**src/rtl/mips_ctl_pkg.sv**
```systemverilog
// mips_ctl_pkg: shared ALU codes, opcode/funct values and FSM state encoding
// for the multi-cycle MIPS control unit.
package mips_ctl_pkg;
    localparam logic [3:0] ALU_AND = 4'h0;
    localparam logic [3:0] ALU_OR  = 4'h1;
    localparam logic [3:0] ALU_ADD = 4'h2;
    localparam logic [3:0] ALU_SUB = 4'h6;
    localparam logic [3:0] ALU_SLT = 4'h7;
    localparam logic [3:0] ALU_NOR = 4'hC;

    localparam logic [5:0] OP_R    = 6'h00;
    localparam logic [5:0] OP_J    = 6'h02;
    localparam logic [5:0] OP_BEQ  = 6'h04;
    localparam logic [5:0] OP_BNE  = 6'h05;
    localparam logic [5:0] OP_ADDI = 6'h08;
    localparam logic [5:0] OP_SLTI = 6'h0A;
    localparam logic [5:0] OP_ANDI = 6'h0C;
    localparam logic [5:0] OP_ORI  = 6'h0D;
    localparam logic [5:0] OP_LW   = 6'h23;
    localparam logic [5:0] OP_SW   = 6'h2B;

    localparam logic [5:0] FN_ADD = 6'h20;
    localparam logic [5:0] FN_SUB = 6'h22;
    localparam logic [5:0] FN_AND = 6'h24;
    localparam logic [5:0] FN_OR  = 6'h25;
    localparam logic [5:0] FN_NOR = 6'h27;
    localparam logic [5:0] FN_SLT = 6'h2A;

    typedef enum logic [1:0] {AOP_ADD, AOP_SUB, AOP_FUNCT, AOP_IMM} aluop_t;

    typedef enum logic [3:0] {
        S_FETCH  = 4'd0,
        S_DECODE = 4'd1,
        S_EXEC   = 4'd2,
        S_RWB    = 4'd3,
        S_MEMADR = 4'd4,
        S_MEMRD  = 4'd5,
        S_MEMWB  = 4'd6,
        S_MEMWR  = 4'd7,
        S_BRANCH = 4'd8,
        S_JUMP   = 4'd9,
        S_IMMEX  = 4'd10,
        S_IWB    = 4'd11
    } state_t;
endpackage

```
**src/rtl/mips_alu_decode.sv**
```systemverilog
// mips_alu_decode: maps the FSM's ALU request plus Op/Funct to a 4-bit ALU code,
// flagging R-type funct values the ALU does not implement.
module mips_alu_decode
    import mips_ctl_pkg::*;
(
    input  logic [5:0] op,
    input  logic [5:0] funct,
    input  aluop_t     aluop,
    output logic [3:0] alu_code,
    output logic       illegal_funct
);
    always_comb begin
        alu_code = ALU_ADD;
        illegal_funct = 1'b0;
        case (aluop)
            AOP_SUB: alu_code = ALU_SUB;
            AOP_FUNCT:
                case (funct)
                    FN_ADD:  alu_code = ALU_ADD;
                    FN_SUB:  alu_code = ALU_SUB;
                    FN_AND:  alu_code = ALU_AND;
                    FN_OR:   alu_code = ALU_OR;
                    FN_NOR:  alu_code = ALU_NOR;
                    FN_SLT:  alu_code = ALU_SLT;
                    default: illegal_funct = 1'b1;
                endcase
            AOP_IMM:
                case (op)
                    OP_ANDI: alu_code = ALU_AND;
                    OP_ORI:  alu_code = ALU_OR;
                    OP_SLTI: alu_code = ALU_SLT;
                    default: alu_code = ALU_ADD;
                endcase
            default: alu_code = ALU_ADD;
        endcase
    end
endmodule

```
**src/rtl/mips_multicycle_ctl.sv**
```systemverilog
// mips_multicycle_ctl: multi-cycle MIPS main control FSM driving datapath
// enables/selects, with memory states stretched by mem_wait.
module mips_multicycle_ctl
    import mips_ctl_pkg::*;
#(
    parameter int ALUCTL_W = 5
) (
    input  logic                clock,
    input  logic                reset,
    input  logic [5:0]          Op,
    input  logic [5:0]          Funct,
    input  logic                Zero,
    input  logic                mem_wait,
    output logic [ALUCTL_W-1:0] ALUctl,
    output logic                ALUSrcA,
    output logic [1:0]          ALUSrcB,
    output logic [1:0]          PCSource,
    output logic                PCEn,
    output logic                IorD,
    output logic                MemRead,
    output logic                MemWrite,
    output logic                IRWrite,
    output logic                MemtoReg,
    output logic                RegDst,
    output logic                RegWrite,
    output logic                illegal
);
    state_t     state, next;
    aluop_t     aluop;
    logic [3:0] alu_code;
    logic       illegal_funct, pc_write, pc_write_cond;

    always_ff @(posedge clock) state <= reset ? S_FETCH : next;

    assign aluop = state == S_EXEC   ? AOP_FUNCT :
                   state == S_IMMEX  ? AOP_IMM   :
                   state == S_BRANCH ? AOP_SUB   : AOP_ADD;

    mips_alu_decode u_alu_decode (
        .op           (Op),
        .funct        (Funct),
        .aluop        (aluop),
        .alu_code     (alu_code),
        .illegal_funct(illegal_funct)
    );

    assign ALUctl = reset ? '0 : ALUCTL_W'(alu_code);
    // pc_write_cond is only raised in BRANCH, so Zero cannot reach PCEn elsewhere
    assign PCEn = pc_write | (pc_write_cond & (Zero ^ (Op == OP_BNE)));

    always_comb begin
        next = state;
        ALUSrcA = 1'b0;
        ALUSrcB = 2'd0;
        PCSource = 2'd0;
        pc_write = 1'b0;
        pc_write_cond = 1'b0;
        IorD = 1'b0;
        MemRead = 1'b0;
        MemWrite = 1'b0;
        IRWrite = 1'b0;
        MemtoReg = 1'b0;
        RegDst = 1'b0;
        RegWrite = 1'b0;
        illegal = 1'b0;
        if (!reset) begin
            case (state)
                S_FETCH: begin
                    MemRead = 1'b1;
                    ALUSrcB = 2'd1;
                    IRWrite = !mem_wait;
                    pc_write = !mem_wait;
                    next = mem_wait ? S_FETCH : S_DECODE;
                end
                S_DECODE: begin
                    ALUSrcB = 2'd3;
                    case (Op)
                        OP_R:                              next = S_EXEC;
                        OP_LW, OP_SW:                      next = S_MEMADR;
                        OP_BEQ, OP_BNE:                    next = S_BRANCH;
                        OP_J:                              next = S_JUMP;
                        OP_ADDI, OP_ANDI, OP_ORI, OP_SLTI: next = S_IMMEX;
                        default: begin
                            illegal = 1'b1;
                            next = S_FETCH;
                        end
                    endcase
                end
                S_EXEC: begin
                    ALUSrcA = 1'b1;
                    illegal = illegal_funct;
                    next = illegal_funct ? S_FETCH : S_RWB;
                end
                S_RWB: begin
                    RegDst = 1'b1;
                    RegWrite = 1'b1;
                    next = S_FETCH;
                end
                S_MEMADR: begin
                    ALUSrcA = 1'b1;
                    ALUSrcB = 2'd2;
                    next = Op == OP_LW ? S_MEMRD : S_MEMWR;
                end
                S_MEMRD: begin
                    MemRead = 1'b1;
                    IorD = 1'b1;
                    next = mem_wait ? S_MEMRD : S_MEMWB;
                end
                S_MEMWB: begin
                    MemtoReg = 1'b1;
                    RegWrite = 1'b1;
                    next = S_FETCH;
                end
                S_MEMWR: begin
                    MemWrite = 1'b1;
                    IorD = 1'b1;
                    next = mem_wait ? S_MEMWR : S_FETCH;
                end
                S_BRANCH: begin
                    ALUSrcA = 1'b1;
                    PCSource = 2'd1;
                    pc_write_cond = 1'b1;
                    next = S_FETCH;
                end
                S_JUMP: begin
                    PCSource = 2'd2;
                    pc_write = 1'b1;
                    next = S_FETCH;
                end
                S_IMMEX: begin
                    ALUSrcA = 1'b1;
                    ALUSrcB = 2'd2;
                    next = S_IWB;
                end
                S_IWB: begin
                    RegWrite = 1'b1;
                    next = S_FETCH;
                end
                default: next = S_FETCH;
            endcase
        end
    end
endmodule
```
**config.mk**
```make
export PLATFORM = asap7
export DESIGN_NAME = mips_multicycle_ctl
export DESIGN_NICKNAME = d
export VERILOG_FILES = /design/src/rtl/mips_ctl_pkg.sv /design/src/rtl/mips_alu_decode.sv /design/src/rtl/mips_multicycle_ctl.sv
export SDC_FILE = /design/constraint.sdc
export NUM_CORES = 1
export LEC_CHECK = 0
export ABC_AREA = 0
export BUFFER_PORTS_ARGS = -buffer_cell BUFx2_ASAP7_75t_R
export CAP_MARGIN = 5
export CORE_UTILIZATION = 55
export CORNER = TC
export CTS_CLUSTER_SIZE = 24
export DETAILED_ROUTE_END_ITERATION = 10
export PLACE_DENSITY = 0.84
export SETUP_SLACK_MARGIN = 50.0
export SLEW_MARGIN = 20
export SYNTH_ARGS = -nofsm -noshare
export SYNTH_HDL_FRONTEND = slang
export SYNTH_SLANG_ARGS = --single-unit
```
**constraint.sdc**
```tcl
# times in ps, capacitances in fF
create_clock -name clock -period 390 [get_ports clock]
set_input_delay 58.5 -clock clock [delete_from_list [all_inputs] [get_ports clock]]
set_output_delay 58.5 -clock clock [all_outputs]
set_load 5 [all_outputs]
```
Word-level counts from Yosys, hierarchy flattened
Cells that the tools add are included.
{"block": "classes", "eq_ne": 29, "mux": 43, "bitwise": 3, "n_reduce_logical": 13}
{"cell": "== test 6 bit (second input constant)", "count": 8}
{"cell": "case mux 4 bit (5 select lines)", "count": 2}
{"cell": "case mux 4 bit (7 select lines)", "count": 1}
{"cell": "two-way mux 1 bit", "count": 25}
{"cell": "== test 6 x 4 -> 1 bit (second input constant)", "count": 4}
{"cell": "== test 4 x 3 -> 1 bit (second input constant)", "count": 4}
{"cell": "== test 4 bit (second input constant)", "count": 4}
{"cell": "two-way mux 2 bit", "count": 7}
{"cell": "== test 6 x 3 -> 1 bit (second input constant)", "count": 2}
{"cell": "case mux 4 bit (3 select lines)", "count": 1}
{"cell": "OR reduction 10 bit", "count": 1}
{"cell": "OR reduction 2 bit", "count": 5}
{"cell": "case mux 3 bit (3 select lines)", "count": 1}
{"cell": "== test 4 x 2 -> 1 bit (second input constant)", "count": 2}
{"cell": "OR reduction 4 bit", "count": 2}
{"cell": "== test 6 x 2 -> 1 bit (second input constant)", "count": 1}
{"cell": "zero test 6 bit", "count": 1}
{"cell": "case mux 2 bit (3 select lines)", "count": 1}
{"cell": "OR reduction 6 bit", "count": 1}
{"cell": "== test 2 bit (second input constant)", "count": 2}
{"cell": "== test 4 x 1 -> 1 bit (second input constant)", "count": 1}
{"cell": "zero test 4 bit", "count": 1}
{"cell": "two-way mux 4 bit", "count": 1}
{"cell": "case mux 1 bit (2 select lines)", "count": 2}
{"cell": "other kinds (8)", "count": 8}
{"block": "totals", "out_inout_bits": 19, "elab_cells": 89, "regBits": 4}

Logic depth before layout (Yosys ltp)
Gate-level depths: netlist of run 1.
{"block": "logic_depth", "depth_word": 8, "depth_mapped": 5}

Modules after synthesis
From an unflattened synthesis of run 1, not the netlist that was laid out.
{"block": "hier_totals", "cells_unflattened": 130, "hier_area_um2": 13.049}
{"module": "mips_multicycle_ctl", "seq_area_each_um2": 1.166, "area_per_inst_um2": 10.104, "instances": 1, "cells_each": 98}
{"module": "mips_alu_decode", "seq_area_each_um2": 0.000, "area_per_inst_um2": 2.945, "instances": 1, "cells_each": 32}

Worst setup path after synthesis of run 1
No wires, ideal clock.
{"block": "synth_path", "path_type": "reg2out", "startpoint": "register state[0]", "endpoint": "output illegal", "path_buffers": 1, "setup_slack_ps": 128.2, "arrival_ps": 203.3, "stages_incl_launch_ff": 5, "cell_sequence": "DFFHQNx1 > BUFx6f > AND4x1 > OA31x2 > OA21x2"}
{"block": "synth_between", "elab_chain_len": 8, "elab_cells_between_ends": 11, "cone_classes": "eq/ne (5); mux (6)"}
{"element": "start, declared", "line_no": "mips_multicycle_ctl.sv:28", "rtl": "state_t state, next;"}
{"element": "start signal, assigned", "line_no": "mips_multicycle_ctl.sv:33", "rtl": "always_ff @(posedge clock) state <= reset ? S_FETCH : next;"}
{"element": "== test 4 bit", "line_no": "mips_multicycle_ctl.sv:37", "rtl": "state == S_BRANCH ? AOP_SUB : AOP_ADD;"}
{"element": "two-way mux 1 bit", "line_no": "mips_multicycle_ctl.sv:37"}
{"element": "two-way mux 2 bit", "line_no": "mips_multicycle_ctl.sv:36", "rtl": "state == S_IMMEX ? AOP_IMM :"}
{"element": "two-way mux 2 bit", "line_no": "mips_multicycle_ctl.sv:35", "rtl": "assign aluop = state == S_EXEC ? AOP_FUNCT :"}
{"element": "== test 2 bit", "line_no": "mips_alu_decode.sv:15", "rtl": "case (aluop)"}
{"element": "two-way mux 1 bit", "line_no": "mips_alu_decode.sv:15"}
{"element": "case mux 1 bit (2 select lines) (*)", "line_no": "mips_multicycle_ctl.sv:67", "rtl": "case (state)"}
{"element": "two-way mux 1 bit (*)", "line_no": "mips_multicycle_ctl.sv:66", "rtl": "if (!reset) begin"}
{"element": "end, declared", "line_no": "mips_multicycle_ctl.sv:26", "rtl": "output logic illegal"}
Mark *: on every way between the ends. The rest lies on a longest branch, timed or not.

Worst setup path after layout of run 1
{"block": "layout_path", "startpoint": "register state[3]", "endpoint": "output PCEn"}
{"block": "layout_between", "elab_chain_len": 5, "elab_cells_between_ends": 9, "cone_classes": "eq/ne (2); mux (4); bitwise (2); reduce/logical (1)"}
{"element": "== test 4 bit", "line_no": "mips_multicycle_ctl.sv:67"}
{"element": "two-way mux 1 bit", "line_no": "mips_multicycle_ctl.sv:67"}
{"element": "two-way mux 1 bit", "line_no": "mips_multicycle_ctl.sv:66"}
{"element": "bitwise AND 1 bit", "line_no": "mips_multicycle_ctl.sv:49", "rtl": "assign PCEn = pc_write | (pc_write_cond & (Zero ^ (Op == OP_BNE)));"}
{"element": "bitwise OR 1 bit (*)", "line_no": "mips_multicycle_ctl.sv:49"}
{"element": "end, declared", "line_no": "mips_multicycle_ctl.sv:18", "rtl": "output logic PCEn,"}
Marked as above.

==> run summary, run 1 <==
Worst rel slew slack: 75.3%
Number of flip-flops in the largest register: 4
TritonCTS clock tree: built
Comb pwr share: 47.8%
Sw frac: 39.6%
Num ports: 35
Max VDD drop: 1.48 mV
Slew Limit Fails: 0
Distinct cell type count after synthesis: 32
RSZ-0062 raised after global routing: false
Post-synth top area share: 9.23%
Final core utilization: 72.4%
Yosys warnings: 1
Outcome: finished clean
Tmin final: 328 ps
CP Class: flop to primary output
I/O Buffers: 33
Largest family of logic cells by synthesized area: simple AND/OR/NAND/NOR gates
Type of the worst min-delay path: primary input to flop
WP data required: 332 ps
Clock sinks: 4
Worst slew pin tran: 79.0 ps
Die X: 6.91 µm
Post-Synthesis Cells: 123
Number of detailed-route iterations in the first pass: 3
CP Cell Sequence: BUFx3 -> NAND2x2 -> OR4x1 -> NAND2x1 -> AO21x1 -> BUFx2
# DRC: 0
Postcts setup bufs: 0
Pwr dens: 3080 nW/µm²
Die Ht: 6.91 µm
Worst EP arrival: 269 ps
Wirelength per Cell: 1.64 µm
Max-Cap Viols: 0
Routability cong.: 0.488
CTS Buf Count: 3
Top reg by flops: state
CP max-delay cell: DFFHQNx1
Vias in the first global route: 1196
Register area: 1.18 µm²
WHS: 90.1 ps
Area of the mapped netlist: 13.3 µm²
Syn avg cell area: 0.108 µm²
Post-synth ARST share: 0%
Antenna diodes: 0
Crit path max-delay family: flip-flops
Adder-cell share of the synthesized area: 0%
Grt total ovfl: 0
P_leak: 15.0 nW
Mapped Nets: 139
Post-synthesis simple-gate area fraction: 43.4%
Post-synthesis compound-gate area fraction: 30.2%
Clk slew on worst S/H paths: 10 ps
Sequential power share: 26.8%
Endpoints failing hold: 0
Worst setup EP type: primary output
Worst Skew: 1.61 ps
Synthesized flop and latch total: 4
CP max stage delay: 78 ps
Final setup fails: 0
Skew-Pair Late Insertion Delay: 35 ps
Area grow syn2layout: 21.6%
Post-Route WL: 306 µm
Row count: 17
Die area: 47.8 µm²
Crit-path max FO: 8
Int Pwr: 0.0300 mW
Area of the core: 22.3 µm²
WP buf/inv: 2
Clock power frac: 25.4%
Global-route wire length before repair: 514 µm
Post-synthesis sequential area ratio: 8.79%
Net Switching: 0.0196 mW
Largest regs: state (4)
Starting Density: 59.5%
XOR/XNOR share of the synthesized area: 2.64%
CTS Buffer Depth: 2
Iter 0 DRT Violations: 55
Critical path startpoint category: flop
Post-DRT Antenna Nets: 0
Fillers: 136
Post-route setup TNS: 0 ps
Leading area contributor after synthesis: AND4x1
Pin count of the biggest net entering global routing: 18
Routed vias/inst: 6.78
Area contributors post-synth: AND4x1 9.2%, DFFHQNx1 8.8%, OA211x2 8.8%
Achievable Freq: 3050 MHz
CTS HTree Levels: 1
Layout cell share with drive strength beyond 1: 53.6%
Total Routing Usage GR: 7.89%
Nets: 171
Multi-input combinational cell area: 10.1 µm²
Crit share post-route: 84.0%
Top_reg_cell synth: DFFHQNx1
DR vias: 1268
Dpl hpwl: 257 µm
Clock root buffer: BUFx2
==> area by class of cell <==
type | count | share of cell area, %
clock buffer | 3 | 1.36
sequential | 4 | 7.32
multi-input combinational | 90 | 62.7
tap | 34 | 6.14
inverter | 19 | 5.69
tie | 1 | 0.271
timing repair buffer | 36 | 16.5
==> timing repair <==
item,CTS,global route
hold buffers,0,0
setup endpoints to repair,0,5
gates resized for setup,0,1
==> worst paths after layout <==
path	startpoint	slack (ps)	cells past startpoint	to
max	state[3]	62	6	PCEn
min	mem_wait	90	4	state[2]
max reg2reg	state[3]	141	5	state[1]
min reg2reg	state[1]	110	2	state[2]
==> power by group through the flow <==
stage	clock, mW	combinational [mW]	sequential (mW)
after floorplan	0	0.0172	0.0136
after CTS	0.0128	0.0237	0.0133
final	0.0126	0.0237	0.0133
after detailed placement	0	0.0236	0.0135
after global routing	0.0134	0.0246	0.0133
after global placement	0	0.0233	0.0135
==> cells by family after synthesis <==
family	count (synthesis)
XOR/XNOR	2
AO/OA/AOI/OAI	32
other	1
AND/OR/NAND/NOR	56
buffers and inverters	28
flip-flops	4
==> cells in the final DEF (no fill, tap or decap) <==
cell      Yosys  routed
OR5x1         3       3
NAND2x1       7       7
AOI211x1      2       2
OR2x2         3       3
TIELOx1       1       1
NOR2x1        2       2
AOI22x1       1       1
DFFHQNx2      0       1
AND3x1        8       8
AND5x1        3       3
NAND2x2       1       1
BUFx2         2      36
AND2x2        7       7
OA21x2       10      10
AND5x2        1       1
AND4x1       12      12
OA31x2        3       3
NOR2x2        2       2
AOI21x1       3       3
OA211x2      10      10
BUFx3         2       3
AO221x1       1       1
INVx1        14      14
DFFHQNx1      4       3
XOR2x1        2       2
OR4x1         4       4
AO21x1        2       2
OR3x1         2       2
INVx3         1       1
INVx2         4       4
NOR3x1        1       1
==> synth_stat cells, types with 4 or more instances <==
| cell | instances |
|---|---|
| OR4x1 | 4 |
| OA211x2 | 10 |
| OA21x2 | 10 |
| AND2x2 | 7 |
| AND4x1 | 12 |
| INVx2 | 4 |
| DFFHQNx1 | 4 |
| NAND2x1 | 7 |
| BUFx6f | 4 |
| INVx1 | 14 |
| AND3x1 | 8 |
==> layer usage <==
| layer | global-route usage, % | wire length (µm) | vias up |
|---|---|---|---|
| M7 | 0 | 0 | - |
| M6 | 0 | 0 | 0 |
| M5 | 2.71 | 12 | 0 |
| M4 | 1.89 | 32 | 17 |
| M3 | 16.8 | 153 | 93 |
| M2 | 16.6 | 107 | 649 |
| M1 | - | - | 509 |
==> stage by stage <==
step | instances | worst slack [ps] | area (µm²) | total power, mW
floorplan | 123 | 128 | 13.3 | 0.0308
global placement | 184 | 95.0 | 15.9 | 0.0368
detailed placement | 184 | 91.6 | 15.9 | 0.0372
CTS | 187 | 51.7 | 16.1 | 0.0498
global route | 187 | 55.0 | 16.1 | 0.0513
finish | 187 | 62.5 | 16.1 | 0.0496
==> worst register-to-register path, stage by stage (launching register included) <==
cell      delay [ps]
DFFHQNx1          78
BUFx3             39
NAND2x2           13
OR5x1             53
NOR3x1            22
OA31x2            31
(Power assumes the default switching activity.)
==> run 2, diff against run 1 <==
Settings changed: CORE_UTILIZATION 55 to 51, PLACE_DENSITY 0.84 to 0.79.
Clock period 390 ps to 325 ps, I/O delays scaled along.
==> run 2 against run 1 <==
Against the previous run:
- die area rose by 5.5%
- sequential share of layout area decreased by 1.2 points
- via count up 14%
- utilization increased by 6.9 points
- sequential cell count unchanged
- non-clock buffer count grew 24
- largest power group unchanged
- highest routed layer unchanged
==> run summary, run 2 (synthesized netlist as in run 1, its figures left out) <==
Post-Route WL: 381 µm (was 306 µm)
Vias in the first global route: 1311 (was 1196)
Endpoints failing hold: 0 (unchanged)
Iter 0 DRT Violations: 26 (was 55)
P_leak: 22.5 nW (was 15.0 nW)
Area grow syn2layout: 45.7% (was 21.6%)
Die X: 7.10 µm (was 6.91 µm)
Worst Skew: 1.57 ps (was 1.61 ps)
Clk slew on worst S/H paths: 11 ps (was 10 ps)
Cell mode on critical path: BUFx3
Grt total ovfl: 0 (unchanged)
Die area: 50.4 µm² (was 47.8 µm²)
Tot Pwr: 0.0667 mW (was 0.0496 mW)
TritonCTS clock tree: built (unchanged)
Worst rel slew slack: 75.6% (was 75.3%)
# hold bufs at CTS: 0 (unchanged)
Most common cell after layout, fill and taps aside: BUFx3 (was BUFx2)
Worst slew pin tran: 78.0 ps (was 79.0 ps)
Final core utilization: 79.2% (was 72.4%)
CTS Buffer Depth: 2 (unchanged)
Critical Path Start: state[0] (was state[3])
Number of detailed-route iterations in the first pass: 2 (was 3)
Achievable Freq: 3350 MHz
Max VDD drop: 1.45 mV (was 1.48 mV)
CP Cell Sequence: BUFx3 -> AND4x2 -> AND4x1 -> AOI211x1 -> BUFx3 (was BUFx3 -> NAND2x2 -> OR4x1 -> NAND2x1 -> AO21x1 -> BUFx2)
Crit-path max FO: 5 (was 8)
Wirelength per Cell: 1.79 µm (was 1.64 µm)
Slew Limit Fails: 0 (unchanged)
Max-Cap Viols: 0 (unchanged)
Total Routing Usage GR: 8.44% (was 7.89%)
WHS: 80.9 ps (was 90.1 ps)
Skew-Pair Late Insertion Delay: 35 ps (about the same)
Worst setup EP type: primary output (unchanged)
Layout cell share with drive strength beyond 1: 61.0% (was 53.6%)
CTS HTree Levels: 1 (unchanged)
Tmin final: 299 ps
Worst r2r src: state[0] (was state[3])
Num ports: 35 (unchanged)
Largest regs: state (4) (unchanged)
Worst EP arrival: 250 ps (was 269 ps)
Area of the core: 24.4 µm² (was 22.3 µm²)
DR vias: 1441 (was 1268)
I/O Buffers: 33 (unchanged)
Most frequent cells in the layout: 26 x BUFx3, 23 x BUFx2, 14 x BUFx6f (was 36 x BUFx2, 14 x INVx1, 12 x AND4x1)
Critical path startpoint category: flop (unchanged)
Routability cong.: 0.474 (was 0.488)
Dpl hpwl: 255 µm (was 257 µm)
Routed vias/inst: 6.77 (was 6.78)
Antenna diodes: 0 (unchanged)
Worst hold start: mem_wait (unchanged)
Worst reg-to-reg path cell count: 6 (was 5)
CTS Buf Count: 3 (unchanged)
Post-route setup TNS: 0 ps (unchanged)
Clock root buffer: BUFx2 (unchanged)
Hold depth: 4 (unchanged)
CP max-delay cell: DFFHQNx1 (unchanged)
Die Ht: 7.10 µm (was 6.91 µm)
Starting Density: 54.4% (was 59.5%)
Row count: 18 (was 17)
Finished Cell Area: 19.3 µm² (was 16.1 µm²)
Post-DRT Antenna Nets: 0 (unchanged)
Nets: 195 (was 171)
CP Class: flop to primary output (unchanged)
Top reg by flops: state (unchanged)
Clock sinks: 4 (unchanged)
CP max stage delay: 71 ps (was 78 ps)
Type of the worst min-delay path: primary input to flop (unchanged)
R2r setup slk: 72 ps (was 141 ps)
Number of flip-flops in the largest register: 4 (unchanged)
# DRC: 0 (unchanged)
WP data required: 276 ps (was 332 ps)
Final setup fails: 0 (unchanged)
Outcome: finished clean (unchanged)
Crit share post-route: 91.9%
Fillers: 115 (was 136)
DP Area: 16.1 µm² (was 15.9 µm²)
Global-route wire length before repair: 551 µm (was 514 µm)
Pin count of the biggest net entering global routing: 15 (was 18)
RSZ-0062 raised after global routing: true (was false)
Pwr dens: 3450 nW/µm² (was 3080 nW/µm²)
==> run 2: worst paths after layout <==
check / to
max: ALUctl[1]
min: state[2]
max reg2reg: state[1]
min reg2reg: state[2]
==> run 2: repair_timing <==
item                       in CTS  in global routing
setup endpoints to repair      15                 15
pin swaps                       7                  8
setup buffers                  12                 10
gates resized for setup        32                 10
==> run 2: power by group <==
part / switching, mW / leakage [nW] / internal, mW
clock: 0.00612 / 0.205 / 0.00928
sequential: 0.000600 / 0.937 / 0.0152
combinational: 0.0189 / 21.4 / 0.0166
==> run 2: layer usage <==
| metal | track usage, % | part of all wire (%) | wire length [µm] | vias to the layer above |
|---|---|---|---|---|
| M3 | 18.8 | 52 | 197 | 106 |
| M1 | - | - | - | 558 |
| M6 | 0 | 0 | 0 | 0 |
| M2 | 16.4 | 34 | 129 | 761 |
| M7 | 0 | 0 | 0 | - |
| M4 | 1.84 | 10 | 38 | 16 |
| M5 | 3.58 | 4.2 | 16 | 0 |
==> run 2: layout make-up <==
type,instances,area (µm²),area share [%]
tie cells,1,0.0437,0.226
well taps,36,1.05,5.43
flip-flops and latches,4,1.18,6.11
inverters,19,0.933,4.83
clock buffers,3,0.219,1.13
multi-input cells,90,10.1,52.4
repair buffers,60,5.77,29.9
==> run 2: stage by stage <==
stage	std cells	setup slack, ps
after floorplan	123	73.0
after global placement	188	55.6
after detailed placement	188	53.0
after CTS	203	29.7
after global routing	213	20.3
final	213	26.3
==> run 2: worst max-delay path, delay by kind of cell (launching register included) <==
| kind | cells | cell delay, ps |
|---|---|---|
| flip-flops | 1 | 71 |
| buffers and inverters | 2 | 56 |
| AO/OA/AOI/OAI | 1 | 13 |
| AND/OR/NAND/NOR | 2 | 75 |
